$ cat config.mk
export PLATFORM = ihp-sg13g2
export DESIGN_NAME = unstriper_2lane
export DESIGN_NICKNAME = d
export VERILOG_FILES = /design/src/rtl/unstriper_2lane.sv
export SDC_FILE = /design/constraint.sdc
export NUM_CORES = 1
export LEC_CHECK = 0
export ABC_AREA = 1
export BUFFER_PORTS_ARGS = -buffer_cell sg13g2_buf_2
export CORE_ASPECT_RATIO = 1.75
export CORE_MARGIN = 17
export CORE_UTILIZATION = 45
export DETAILED_ROUTE_END_ITERATION = 12
export PLACE_DENSITY_LB_ADDON = 0.25
export SLEW_MARGIN = 15
export SYNTH_ARGS = -nofsm -noshare
export SYNTH_HDL_FRONTEND = slang
export SYNTH_SLANG_ARGS = --single-unit
$ cat constraint.sdc
create_clock -name clk_2f -period 1.2 [get_ports clk_2f]
set_input_delay 0.24 -clock clk_2f [delete_from_list [all_inputs] [get_ports clk_2f]]
set_output_delay 0.24 -clock clk_2f [all_outputs]
set_load 0.03 [all_outputs]
$ cat src/rtl/unstriper_2lane.sv
// Two-lane reassembler: per-lane FIFOs absorb inter-lane skew and the output
// re-emits words strictly alternating lane0, lane1, at most one per clk_2f cycle.
module unstriper_2lane #(
    parameter int WIDTH = 32,
    parameter int DEPTH = 4
) (
    input  logic             clk_2f,
    input  logic             reset,
    input  logic [WIDTH-1:0] lane0,
    input  logic             valid0,
    input  logic [WIDTH-1:0] lane1,
    input  logic             valid1,
    output logic [WIDTH-1:0] dataOut,
    output logic             validOut,
    output logic             err,
    output logic             sel
);
    localparam int AW = $clog2(DEPTH);
    localparam logic [AW:0]   FULL    = (AW+1)'(DEPTH);
    localparam logic [AW:0]   CNT_ONE = (AW+1)'(1);
    localparam logic [AW-1:0] PTR_ONE = AW'(1);

    typedef enum logic {
        WAIT_L0 = 1'b0,
        WAIT_L1 = 1'b1
    } state_t;

    state_t           state;
    logic [WIDTH-1:0] mem0 [DEPTH];
    logic [WIDTH-1:0] mem1 [DEPTH];
    logic [AW-1:0]    wp0, rp0, wp1, rp1;
    logic [AW:0]      cnt0, cnt1;
    logic             pop0, pop1, wr0, wr1;

    // Handshake: validN is a one-cycle push with no ready; a push into a full,
    // unpopped lane is dropped and latches err. validOut has no backpressure.
    assign pop0 = (state == WAIT_L0) && (cnt0 != '0);
    assign pop1 = (state == WAIT_L1) && (cnt1 != '0);
    assign wr0  = valid0 && ((cnt0 != FULL) || pop0);
    assign wr1  = valid1 && ((cnt1 != FULL) || pop1);
    assign sel  = (state == WAIT_L1);

    // Storage is not reset; pointers and counts alone define what is buffered.
    always_ff @(posedge clk_2f) begin
        if (wr0) mem0[wp0] <= lane0;
        if (wr1) mem1[wp1] <= lane1;
    end

    always_ff @(posedge clk_2f or negedge reset) begin
        if (!reset) begin
            state    <= WAIT_L0;
            wp0      <= '0;
            rp0      <= '0;
            wp1      <= '0;
            rp1      <= '0;
            cnt0     <= '0;
            cnt1     <= '0;
            dataOut  <= '0;
            validOut <= 1'b0;
            err      <= 1'b0;
        end else begin
            if (wr0)  wp0 <= wp0 + PTR_ONE;
            if (pop0) rp0 <= rp0 + PTR_ONE;
            if (wr1)  wp1 <= wp1 + PTR_ONE;
            if (pop1) rp1 <= rp1 + PTR_ONE;

            if (wr0 && !pop0)      cnt0 <= cnt0 + CNT_ONE;
            else if (pop0 && !wr0) cnt0 <= cnt0 - CNT_ONE;
            if (wr1 && !pop1)      cnt1 <= cnt1 + CNT_ONE;
            else if (pop1 && !wr1) cnt1 <= cnt1 - CNT_ONE;

            if ((valid0 && !wr0) || (valid1 && !wr1)) err <= 1'b1;

            validOut <= pop0 || pop1;
            if (pop0) begin
                dataOut <= mem0[rp0];
                state   <= WAIT_L1;
            end else if (pop1) begin
                dataOut <= mem1[rp1];
                state   <= WAIT_L0;
            end
        end
    end
endmodule

After elaboration in Yosys (flattened, before gate mapping). Memory sizes are Yosys's and may differ from the RTL's. Cells that the tools add are included.

Memories kept: 2. Bits in writable memories: 256. Word-level logic and storage cells: 58. Register bits: 49. Bits of input ports: 68. Output and inout port bits: 35.

Equality and inequality tests: 2. Add/subtract/negate cells: 8. Muxes and demuxes: 12. Bitwise gates (word level): 1. Reduce and logical (&&, ||, !) cells: 23.

Memories: mem0 (depth 4, bits a word 32, read ports 1, clocked after memory_dff 0, write ports 1, RTL line 29) `logic [WIDTH-1:0] mem0 [DEPTH];`; mem1 (depth 4, bits a word 32, read ports 1, clocked after memory_dff 0, write ports 1, RTL line 30) `logic [WIDTH-1:0] mem1 [DEPTH];`.

Operators with widths (number): 2-to-1 mux 32 bit (2); 2-to-1 mux 3 bit (4); logical AND 1 bit (10); adder 2 x 1 -> 2 bit, second input constant (4); adder 3 x 1 -> 3 bit, second input constant (2); 2-to-1 mux 1 bit (6); inequality test 3 bit, second input constant (2); nonzero test 2 bit (3); nonzero test 3 bit (2); subtractor 3 x 1 -> 3 bit, second input constant (2); logical NOT 1 bit (4); logical OR 1 bit (4); NOT 1 bit (1).

Longest topological paths before layout. Gate-level depths: netlist of run 1.

Depth in word-level cells: 8. Mapped depth: 10. Mapped depth without buffers: 8.

Worst setup path after synthesis of run 1. No wires, ideal clock.

Path type: reg2reg. From: register state (netlist: sel). To: memory mem1[1][10]. Cell stages (with the launch flop): 10. Required time: 1074 ps. Data arrival time: 934 ps. Library setup time: 126 ps. Path slack: 140 ps. Cells stage by stage: dfrbpq_1 > inv_4 > nand3_1 > nand2_2 > inv_4 > nand3_1 > buf_4 > buf_16 > buf_8 > o21ai_1.

Word-level cells in the longest chain between the ends: 5.

RTL lines: start: declaration (RTL line 28) `state_t state;`; start signal: assignment (RTL line 51) `state <= WAIT_L0;`; start signal: assignment (RTL line 77) `state <= WAIT_L1;`; start signal: assignment (RTL line 80) `state <= WAIT_L0;`; logical AND 1 bit (RTL line 38) `assign pop1 = (state == WAIT_L1) && (cnt1 != '0);`; logical OR 1 bit (RTL line 40) `assign wr1 = valid1 && ((cnt1 != FULL) || pop1);`; logical AND 1 bit (RTL line 40); 2-to-1 mux 1 bit (RTL line 46) `if (wr1) mem1[wp1] <= lane1;`; 2-to-1 mux 1 bit (not written as such) (RTL line 46); end: declaration (RTL line 30).

No other way between the ends.

Final worst setup path of run 1.
From: register cnt0[1]. To: memory mem0[2][12].

Word-level cells in the longest chain between the ends: 6. Elaborated cells on any way between the ends: 7. Classes of those cells: eq/ne (1); mux (2); reduce/logical (4).

RTL lines: start: declaration (RTL line 32) `logic [AW:0] cnt0, cnt1;`; start signal: assignment (RTL line 67) `if (wr0 && !pop0) cnt0 <= cnt0 + CNT_ONE;`; start signal: assignment (RTL line 68) `else if (pop0 && !wr0) cnt0 <= cnt0 - CNT_ONE;`; nonzero test 3 bit (RTL line 37) `assign pop0 = (state == WAIT_L0) && (cnt0 != '0);`; logical AND 1 bit (RTL line 37); logical OR 1 bit (*) (RTL line 39) `assign wr0 = valid0 && ((cnt0 != FULL) || pop0);`; logical AND 1 bit (*) (RTL line 39); 2-to-1 mux 1 bit (*) (RTL line 45) `if (wr0) mem0[wp0] <= lane0;`; 2-to-1 mux 1 bit (not written as such) (*) (RTL line 45); end: declaration (RTL line 29).

Every way passes the cells marked *; elsewhere a longest branch is shown, timed or not.

==> results of run 1 <==
## cell type report
class / count / area, µm² / share of cell area
Clock inverter: 1 / 5.443 / 0.0001680
Multi-Input combinational cell: 1026 / 8974 / 0.2770
Sequential cell: 305 / 14950 / 0.4615
Timing Repair Buffer: 323 / 3507 / 0.1083
Tie cell: 256 / 1858 / 0.05735
Clock buffer: 50 / 2268 / 0.07001
Inverter: 149 / 832.8 / 0.02571
## layout by cell type, fill, tap and decap left out, drive strengths merged, types with 43 or more instances in the layout
| master | instances |
|---|---|
| nor2 | 43 |
| dfrbpq | 305 |
| buf | 373 |
| tiehi | 256 |
| inv | 150 |
| o21ai | 393 |
| a21oi | 101 |
| nand2 | 335 |
| nand2b | 65 |
| nand3 | 45 |
## worst max path at each step
stage	endpoint	slack (ns)	depth (start not counted)
floorplan	mem1[1][10]$_DFFE_PP_	0.14	9
global placement	mem0[3][22]$_DFFE_PP_	-0.05	7
detailed placement	mem0[3][8]$_DFFE_PP_	-0.20	8
CTS	mem1[2][16]$_DFFE_PP_	0.01	9
global route	mem0[2][12]$_DFFE_PP_	-0.02	9
finish	mem0[2][12]$_DFFE_PP_	0.06	9
## what timing repair did
| action | in CTS | in global routing |
|---|---|---|
| pin swaps | 1 | 4 |
| resized for setup | 2 | 21 |
| setup buffers | 3 | 11 |
| hold buffers | 0 | 0 |
| setup endpoints to repair | 11 | 102 |
| endpoints found under the hold margin | 0 | 0 |
## cell usage after synthesis, types with 4 or more instances
| cell | n |
|---|---|
| o21ai_1 | 393 |
| nor2_2 | 4 |
| nand3_1 | 45 |
| buf_16 | 8 |
| buf_1 | 21 |
| inv_1 | 144 |
| nand2_1 | 292 |
| nor2_1 | 39 |
| a21oi_1 | 100 |
| xnor2_1 | 8 |
| buf_8 | 33 |
| dfrbpq_1 | 305 |
| nand3b_1 | 32 |
| buf_4 | 22 |
| nand2b_1 | 65 |
| nand2_2 | 43 |
| buf_2 | 27 |
## where the power goes
| group | internal, W | switching [W] | total [W] |
|---|---|---|---|
| Sequential | 0.0205 | 0.00166 | 0.0221 |
| Clock | 0.00606 | 0.00302 | 0.00908 |
| Combinational | 0.00539 | 0.00738 | 0.0128 |
| Total | 0.0319 | 0.0121 | 0.0440 |
## critical path: cells and delay by family (launching register included)
kind | cells | cell delay (ns)
AO/OA/AOI/OAI | 2 | 0.16
buffers and inverters | 4 | 0.43
flip-flops | 1 | 0.19
AND/OR/NAND/NOR | 3 | 0.24
## flip-flops by register name, indices dropped and copies added, names as in the netlist
signal / count
wp1: 2
mem0: 128
rp1: 2
wp0: 2
cnt0: 3
sel: 1
rp0: 2
validOut: 1
err: 1
dataOut: 32
mem1: 128
cnt1: 3
## cells by family (layout without fill, tap and decap cells)
family / Yosys count / count (layout)
AND/OR/NAND/NOR: 522 / 522
other: 1 / 256
XOR/XNOR: 10 / 10
buffers and inverters: 260 / 523
AO/OA/AOI/OAI: 494 / 494
flip-flops: 305 / 305
## metal layers
metal	global-route usage	vias to the layer above
Metal5	0	-
Metal4	0	0
Metal3	0.1271	153
Metal2	0.2252	5183
Metal1	-	6235
## per-stage QoR
step	cells	utilization	hold slack, ns	setup WS, ns	setup TNS, ns
after floorplan	1847	-	0.2645	0.1399	0
after CTS	2099	0.5535	0.1689	0.01134	0
after global placement	2044	0.5139	0.2752	-0.05244	-0.9746
after detailed placement	2045	0.5140	0.2791	-0.2010	-1.964
after global routing	2110	0.5564	0.1688	-0.01547	-0.1073
final	2110	0.5564	0.2049	0.05692	0
==> results.cfg, run 1 <==
[outcome]
status = complete, no violations

[placed_design]
postPlaceCellArea_um2 = 29930
dp_hpwl_um = 38900
port_buffers = 102
finalWeightedCongestion = 0.4752

[grt]
grt_usage = 0.08544
grt_overflow_total = 0
grt_pass1_vias = 11810
antenna_found_initial = 0
grt_pass1_wl_um = 77940
grt_max_degree = 9

[clock_tree]
htree_num_levels = 3
cts_buffer_depth = 3
cts-root-buf = buf_16
clock_sinks = 305
insertion_delay_ns = 0.27
cts_buffers = 48
cts_tree = built
clkSlewWorstSetupHoldPaths_ns = 0.02

[sta]
hold_viol = 0
finalCritPeriodShare = 0.9526
min_period_ns = 1.143
slew_headroom = 0.9136
worst_pin_slew_ns = 0.2168
max_freq_ghz = 0.8748
rsz0062_at_grt = yes
setup_viol = 0
drv_fanout = 0
drv_slew = 0
skew_ns = 0.008359

[power]
ir_drop_v = 0.02117
power.leakage_nw = 1806
power_w = 0.04398
power.density_nw_per_um2 = 1358

[synthesis]
yosysWarnings = 1
synth_comb_area_leader = compound AO/OA/AOI/OAI gates
synth_area_um2 = 26600
synth_area_leaders = dfrbpq_1, o21ai_1, nand2_1
synthCells = 1592
synth_simple_gate_area_share = 0.1631
yosysTopAreaCellShare = 0.5616
ys_seq_area_frac = 0.5616
synthMuxAreaShare = 0
avgSynthCellArea_um2 = 16.71
synth_ff_type = dfrbpq_1
synth_compound_area_frac = 0.1687
synth_xor_area_frac = 0.005456
synth.distinct_cells = 24
synth_top_area_cell = dfrbpq_1
ys_ff_latch = 305

[worst_setup_path]
crit_required_ns = 1.34
worstRegToRegCells = 9
worstPathCellList = nor2_2 > a21oi_2 > buf_2 > nand3_1 > buf_8 > buf_4 > buf_2 > nand2_1 > o21ai_1
cp_common_cell = buf_2
r2r-start = cnt0[1]$_DFFE_PN0P_
critPathLaunchType = flip-flop
critPathCaptureType = flip-flop
worstPathMaxFanout = 8
cp_slowest_stage_delay_ns = 0.19
cp-startpoint = cnt0[1]$_DFFE_PN0P_
crit_slowest_cell = dfrbpq_1
reg2reg_to = mem0[2][12]$_DFFE_PP_
critPathArrivalTime_ns = 1.28
critPathKind = reg -> reg
reg2reg_slack_ns = 0.06

[floorplanning]
die_area_um2 = 77460
dieWidth_um = 217.8
n_tap_cell = 0
start_util = 0.4570
core-area_um2 = 58220
rows = 84
die_y_um = 355.7
ios = 103

[routing]
wl_metal3_um = 20650
drt-wirelength-per-cell_um = 23.66
viasPerCell = 5.484
routed_wl_um = 49920
wl_metal2_um = 28520
postRouteAntennaNets = 0
drt_iter0_markers = 559
via_count = 11570
drcViolationCount = 0
dr.pass1.iters = 5
wl_metal4_um = 758
highest_layer = Metal4

[cells_and_area]
fin_nets = 2177
finalInstanceArea_um2 = 32390
area_delta_synth_final_pct = 21.76
fillers = 3259
drive_above_1_share = 0.1536
num_antenna_cells = 0

[min_path]
worstHoldPathCells = 3
holdCritStartpoint = lane0[14]
hold_path_end = mem0[2][14]$_DFFE_PP_
hold_class = in -> reg

[job]
drv_cap = 0
Power figures use the tool's default switching activity.
==> inputs of run 2 (changes only) <==
ABC_AREA = 0   (was 1)
==> run 2 against run 1 <==
  * Die area down 6.4%
  * Final area decreased by 5.8%
  * Sequential share of layout area is 2.8 points higher
  * Clock power fell by 0.6%
  * Non-clock buffer count shrank 93
  * Critical path depth shrank 3
  * Critical endpoint is now mem1[3][20]$_DFFE_PP_
  * Register-to-register slack about the same
  * Fmax decreased by 1.3%
  * Synthesized cell count down 45%
  * Combinational power is essentially flat
==> results.cfg, run 2 <==
[power]
power_w = 0.04502
power_frac_seq = 0.508
swShare = 0.2298
internal_power_w = 0.03467
comb_power_share = 0.292
power.density_nw_per_um2 = 1475
power.leakage_nw = 1723
ir_drop_v = 0.01530
clkPwrFrac = 0.201
p_switching_w = 0.01034

[floorplanning]
rows = 81
n_tap_cell = 0
die_area_um2 = 72500
dieWidth_um = 211.0
start_util = 0.4559
ios = 103
die_y_um = 343.7
core-area_um2 = 54080

[grt]
grt_usage = 0.07950
antenna_found_initial = 0
grt_pass1_wl_um = 65170
grt_pass1_vias = 8715
grt_overflow_total = 0
grt_max_degree = 9

[sta]
slew_headroom = 0.9020
skew_ns = 0.007618
drv_fanout = 0
rsz0062_at_grt = yes
worst_pin_slew_ns = 0.2456
hold_viol = 0
finalCritPeriodShare = 0.9648
max_freq_ghz = 0.8638
min_period_ns = 1.158
drv_slew = 0
setup_viol = 0
finalSetupTns_ns = 0

[worst_setup_path]
cp-startpoint = cnt1[2]$_DFFE_PN0P_
critPathArrivalTime_ns = 1.30
critPathKind = reg -> reg
worstPathMaxFanout = 6
reg2reg_slack_ns = 0.04
critPathLaunchType = flip-flop
worstRegToRegCells = 6
critPathCaptureType = flip-flop
crit_required_ns = 1.34
reg2reg_to = mem1[3][20]$_DFFE_PP_
r2r-start = cnt1[2]$_DFFE_PN0P_
critPathCapture = mem1[3][20]$_DFFE_PP_

[cells_and_area]
area_delta_synth_final_pct = 23.80
most-common-layout-cells = dfrbpq_1, mux2_1, tiehi, buf_2, mux4_1
finalInstanceArea_um2 = 30530
num_antenna_cells = 0
fin_nets = 1410
reg.largest.list = mem0 (128), mem1 (128), dataOut (32)
drive_above_1_share = 0.1817
final_cells = 1343
final_common_cell = dfrbpq_1

[placed_design]
port_buffers = 102
postPlaceCellArea_um2 = 28130
dp_hpwl_um = 32830
finalWeightedCongestion = 0.4962
dpl.cell_count = 1287

[synthesis]
synthCells = 873
synth_area_um2 = 24660
avgSynthCellArea_um2 = 28.24
yosysWarnings = 1
synth_top_area_cell = dfrbpq_1
synth_ff_type = dfrbpq_1
yosysMostFrequentCell = dfrbpq_1
synth_area_leaders = dfrbpq_1, mux2_1, mux4_1
synth.distinct_cells = 30
yosysTopAreaCellShare = 0.6060
ys_seq_area_frac = 0.6060
ys_top_cells_by_count = dfrbpq_1, mux2_1, mux4_1
ys_ff_latch = 305

[routing]
wl_metal2_um = 24260
wl_metal3_um = 17660
via_count = 7886
wl_metal4_um = 1262
postRouteAntennaNets = 0
drcViolationCount = 0
routed_wl_um = 43180
highest_layer = Metal4
dr.pass1.iters = 4
viasPerCell = 5.872
drt-wirelength-per-cell_um = 32.15
drt_iter0_markers = 382

[min_path]
hold_class = in -> reg

[clock_tree]
htree_num_levels = 3
insertion_delay_ns = 0.27
cts_tree = built
clkSlewWorstSetupHoldPaths_ns = 0.02
cts-root-buf = buf_16
cts_buffers = 48
clock_sinks = 305
cts_buffer_depth = 3

[job]
drv_cap = 0

[outcome]
status = complete, no violations
==> run 2: cell type report <==
type,instances,area (µm²)
fill,2671,23560
sequential,305,14950
multi-input combinational,460,8560
timing repair buffer,230,2665
clock buffer,50,2268
tie,256,1858
inverter,41,225.0
clock inverter,1,5.443
==> run 2: cell families after synthesis <==
kind of cell	count (synthesis)	synth area share
and+or+nand+nor	47	0.01972
buffers and inverters	107	0.04791
xor gates and xnor gates	6	0.003532
DFF	305	0.6060
other	1	0.0002943
muxes	321	0.2880
AOI/OAI and AO/OA	86	0.03454
==> run 2: stage by stage <==
step / hold WS [ns] / setup slack (ns) / util
floorplan: 0.2985 / -0.01571 / -
global placement: 0.2862 / -0.04620 / 0.5202
CTS: 0.1487 / 0.01807 / 0.5625
finish: 0.1899 / 0.04228 / 0.5644
detailed placement: 0.2895 / -0.1462 / 0.5202
global route: 0.1499 / -0.03514 / 0.5644
==> run 2: critical path, stage by stage (launching register included) <==
cell and delay, ns:
dfrbpq_1 0.18, nor2b_2 0.13, a21o_2 0.18, or3_1 0.15, buf_8 0.10, buf_4 0.12, mux2_1 0.17
==> run 2: repair_timing <==
item	CTS	global route
pin swaps	0	2
setup buffers	0	5
setup endpoints to repair	58	66
gates cloned	0	0
gates resized for setup	5	9
hold buffers	0	0
==> run 2: how the worst min path moves through the flow <==
| stage | cells past startpoint | slack [ns] | endpoint | start |
|---|---|---|---|---|
| after floorplan | 1 | 0.30 | mem0[1][22]$_DFFE_PP_ | mem0[1][22]$_DFFE_PP_ |
| after global placement | 2 | 0.29 | dataOut[4]$_DFFE_PN0P_ | dataOut[4]$_DFFE_PN0P_ |
| after detailed placement | 2 | 0.29 | dataOut[3]$_DFFE_PN0P_ | dataOut[3]$_DFFE_PN0P_ |
| after CTS | 2 | 0.15 | mem1[0][10]$_DFFE_PP_ | lane1[10] |
| after global routing | 2 | 0.15 | mem1[0][10]$_DFFE_PP_ | lane1[10] |
| final | 2 | 0.19 | mem1[2][3]$_DFFE_PP_ | lane1[3] |
==> run 2: metal layers <==
metal | global-route usage | vias up
Metal5 | 0 | -
Metal3 | 0.1153 | 82
Metal4 | 0 | 0
Metal1 | - | 4213
Metal2 | 0.2139 | 3591
==> run 2: power groups by stage <==
| stage | sequential [W] | combinational [W] | clock [W] |
|---|---|---|---|
| 2_1_floorplan | 0.0226 | 0.00921 | 0 |
| 3_5_place_dp | 0.0230 | 0.0131 | 0 |
| 3_3_place_gp | 0.0229 | 0.0129 | 0 |
| 5_1_grt | 0.0233 | 0.0142 | 0.00955 |
| 4_1_cts | 0.0229 | 0.0132 | 0.00916 |
| 6_report | 0.0229 | 0.0131 | 0.00903 |
==> inputs of run 3 (changes only) <==
CORE_ASPECT_RATIO = not set   (was 1.75)
SETUP_SLACK_MARGIN = 0.4   (was not set)
==> run 3 against run 2 <==
  * Critical path depth unchanged
  * Combinational power increased by 27%
  * First-iteration DRC count decreased by 17%
  * Count of clock-buffer cells in the layout unchanged
  * Setup slack improved by 0.042 ns
  * Total power increased by 6.7%
  * Hold slack got worse by 0.041 ns
  * Clock skew increased by 0.0023 ns
  * Largest cell class unchanged
==> results.cfg, run 3 (synthesis gave the netlist of run 2 again) <==
[sta]
finalSetupTns_ns = 0
finalCritPeriodShare = 0.9297
slew_headroom = 0.8955
whs_ns = 0.1492
max_freq_ghz = 0.8963
min_period_ns = 1.116
hold_viol = 0
drv_slew = 0
worst_pin_slew_ns = 0.2620
setup_viol = 0
drv_fanout = 0
skew_ns = 0.009916
rsz0062_at_grt = yes

[worst_setup_path]
r2r-start = sel$_DFFE_PN0P_
crit_slowest_cell = dfrbpq_2
critPathKind = reg -> reg
reg2reg_slack_ns = 0.08
worstPathCellList = nor2b_2 > a21o_2 > nor3_2 > buf_8 > buf_16 > mux2_1
crit_cells = 6
critPathLaunchType = flip-flop
crit_family = simple AND/OR/NAND/NOR gates
worstPathMaxFanout = 6
worstRegToRegCells = 6
critPathArrivalTime_ns = 1.29
cp_slowest_stage_delay_ns = 0.18
path_buf_inv = 2
critPathCaptureType = flip-flop
crit_required_ns = 1.38
reg2reg_to = mem0[2][18]$_DFFE_PP_

[clock_tree]
cts_buffers = 48
clkSlewWorstSetupHoldPaths_ns = 0.02
insertion_delay_ns = 0.31
cts_buffer_depth = 3
cts-root-buf = buf_8
htree_num_levels = 3
cts_tree = built
hold_buffers = 0
clock_sinks = 305

[routing]
wl_metal3_um = 20230
drt_iter0_markers = 316
wl_metal4_um = 482
drt-wirelength-per-cell_um = 31.67
routed_wl_um = 44680
drcViolationCount = 0
dr.pass1.iters = 4
wl_metal2_um = 23970
viasPerCell = 5.719
postRouteAntennaNets = 0
via_count = 8070

[placed_design]
dp_hpwl_um = 32530
port_buffers = 102
finalWeightedCongestion = 0.4698
dpl.cell_count = 1295

[power]
ir_drop_v = 0.02016
power_w = 0.04803
power.density_nw_per_um2 = 1444
p_switching_w = 0.01081
internal_power_w = 0.03721
swShare = 0.2252
clkPwrFrac = 0.175
comb_power_share = 0.346
power.leakage_nw = 1631
power_frac_seq = 0.479

[floorplanning]
ios = 103
core-area_um2 = 53900
dieWidth_um = 268.1
die_y_um = 268.1
rows = 61
die_area_um2 = 71870
n_tap_cell = 0
start_util = 0.4575

[cells_and_area]
fillers = 2402
num_antenna_cells = 0
final_cells = 1411
area_delta_synth_final_pct = 34.89
reg.largest.list = mem0 (128), mem1 (128), dataOut (32)
drive_above_1_share = 0.2481
post-route-util = 0.6171
final_common_cell = dfrbpq_1
fin_nets = 1478
most-common-layout-cells = dfrbpq_1, mux2_1, tiehi, buf_8, buf_2

[min_path]
worstHoldPathCells = 3
hold_class = in -> reg
hold_path_end = cnt1[1]$_DFFE_PN0P_
holdCritStartpoint = valid1

[grt]
grt_usage = 0.07843
use_metal2 = 0.1861
grt_pass1_wl_um = 65890
grt_pass1_vias = 8917
antenna_found_initial = 0
top_usage_layer = Metal2
metal3_usage = 0.1326
metal4_usage = 0.0002385
grt_max_degree = 9
grt_overflow_total = 0

[outcome]
status = complete, no violations

[job]
drv_cap = 0
==> run 3: cell count changes in the layout (fill, tap and decap cells not counted), sizes merged <==
| cell | before | now |
|---|---|---|
| buf | 280 | 348 |
==> run 3: power by group through the flow <==
stage | sequential [W] | combinational (W) | clock (W)
after floorplan | 0.0226 | 0.00935 | 0
after global placement | 0.0228 | 0.0132 | 0
after detailed placement | 0.0229 | 0.0133 | 0
after CTS | 0.0228 | 0.0147 | 0.00849
after global routing | 0.0234 | 0.0177 | 0.00887
final | 0.0230 | 0.0166 | 0.00843
==> run 3: area by class of cell <==
type	count	area, µm²	area share
Sequential cell	305	15010	0.4513
Timing Repair Buffer	298	5494	0.1652
Inverter	41	225.0	0.006764
Multi-Input combinational cell	460	8595	0.2584
Clock buffer	50	2072	0.06230
Tie cell	256	1858	0.05586
Clock inverter	1	5.443	0.0001636
==> run 3: per-layer routing <==
metal / share of wire / vias up
Metal1: - / 4350
Metal2: 0.54 / 3664
Metal3: 0.45 / 56
Metal4: 0.011 / 0
Metal5: 0 / -
==> run 3: what timing repair did <==
action                     CTS  global route
setup buffers               26            39
setup endpoints to repair  339           339
hold endpoints to repair     0             0
pin swaps                    8            19
gates resized for setup     97           170
==> run 3: worst max path at each step <==
stage	startpoint	to
floorplan	sel$_DFFE_PN0P_	mem0[0][0]$_DFFE_PP_
global placement	valid0	mem0[1][4]$_DFFE_PP_
detailed placement	valid1	mem1[2][14]$_DFFE_PP_
CTS	cnt1[2]$_DFFE_PN0P_	mem1[3][4]$_DFFE_PP_
global route	cnt1[2]$_DFFE_PN0P_	mem1[0][26]$_DFFE_PP_
finish	sel$_DFFE_PN0P_	mem0[2][18]$_DFFE_PP_
==> run 3: worst reg2reg max path, stage delays in order (launching register included) <==
cell and delay, ns:
dfrbpq_2 0.18, nor2b_2 0.09, a21o_2 0.18, nor3_2 0.16, buf_8 0.14, buf_16 0.08, mux2_1 0.15
==> run 3: through the flow <==
stage                     setup WS (ns)  cell area, µm²
after floorplan                -0.01571           26670
after global placement         -0.02974           28500
after detailed placement       -0.04958           28500
after CTS                       0.06417           31840
after global routing            0.01434           33260
final                           0.08432           33260
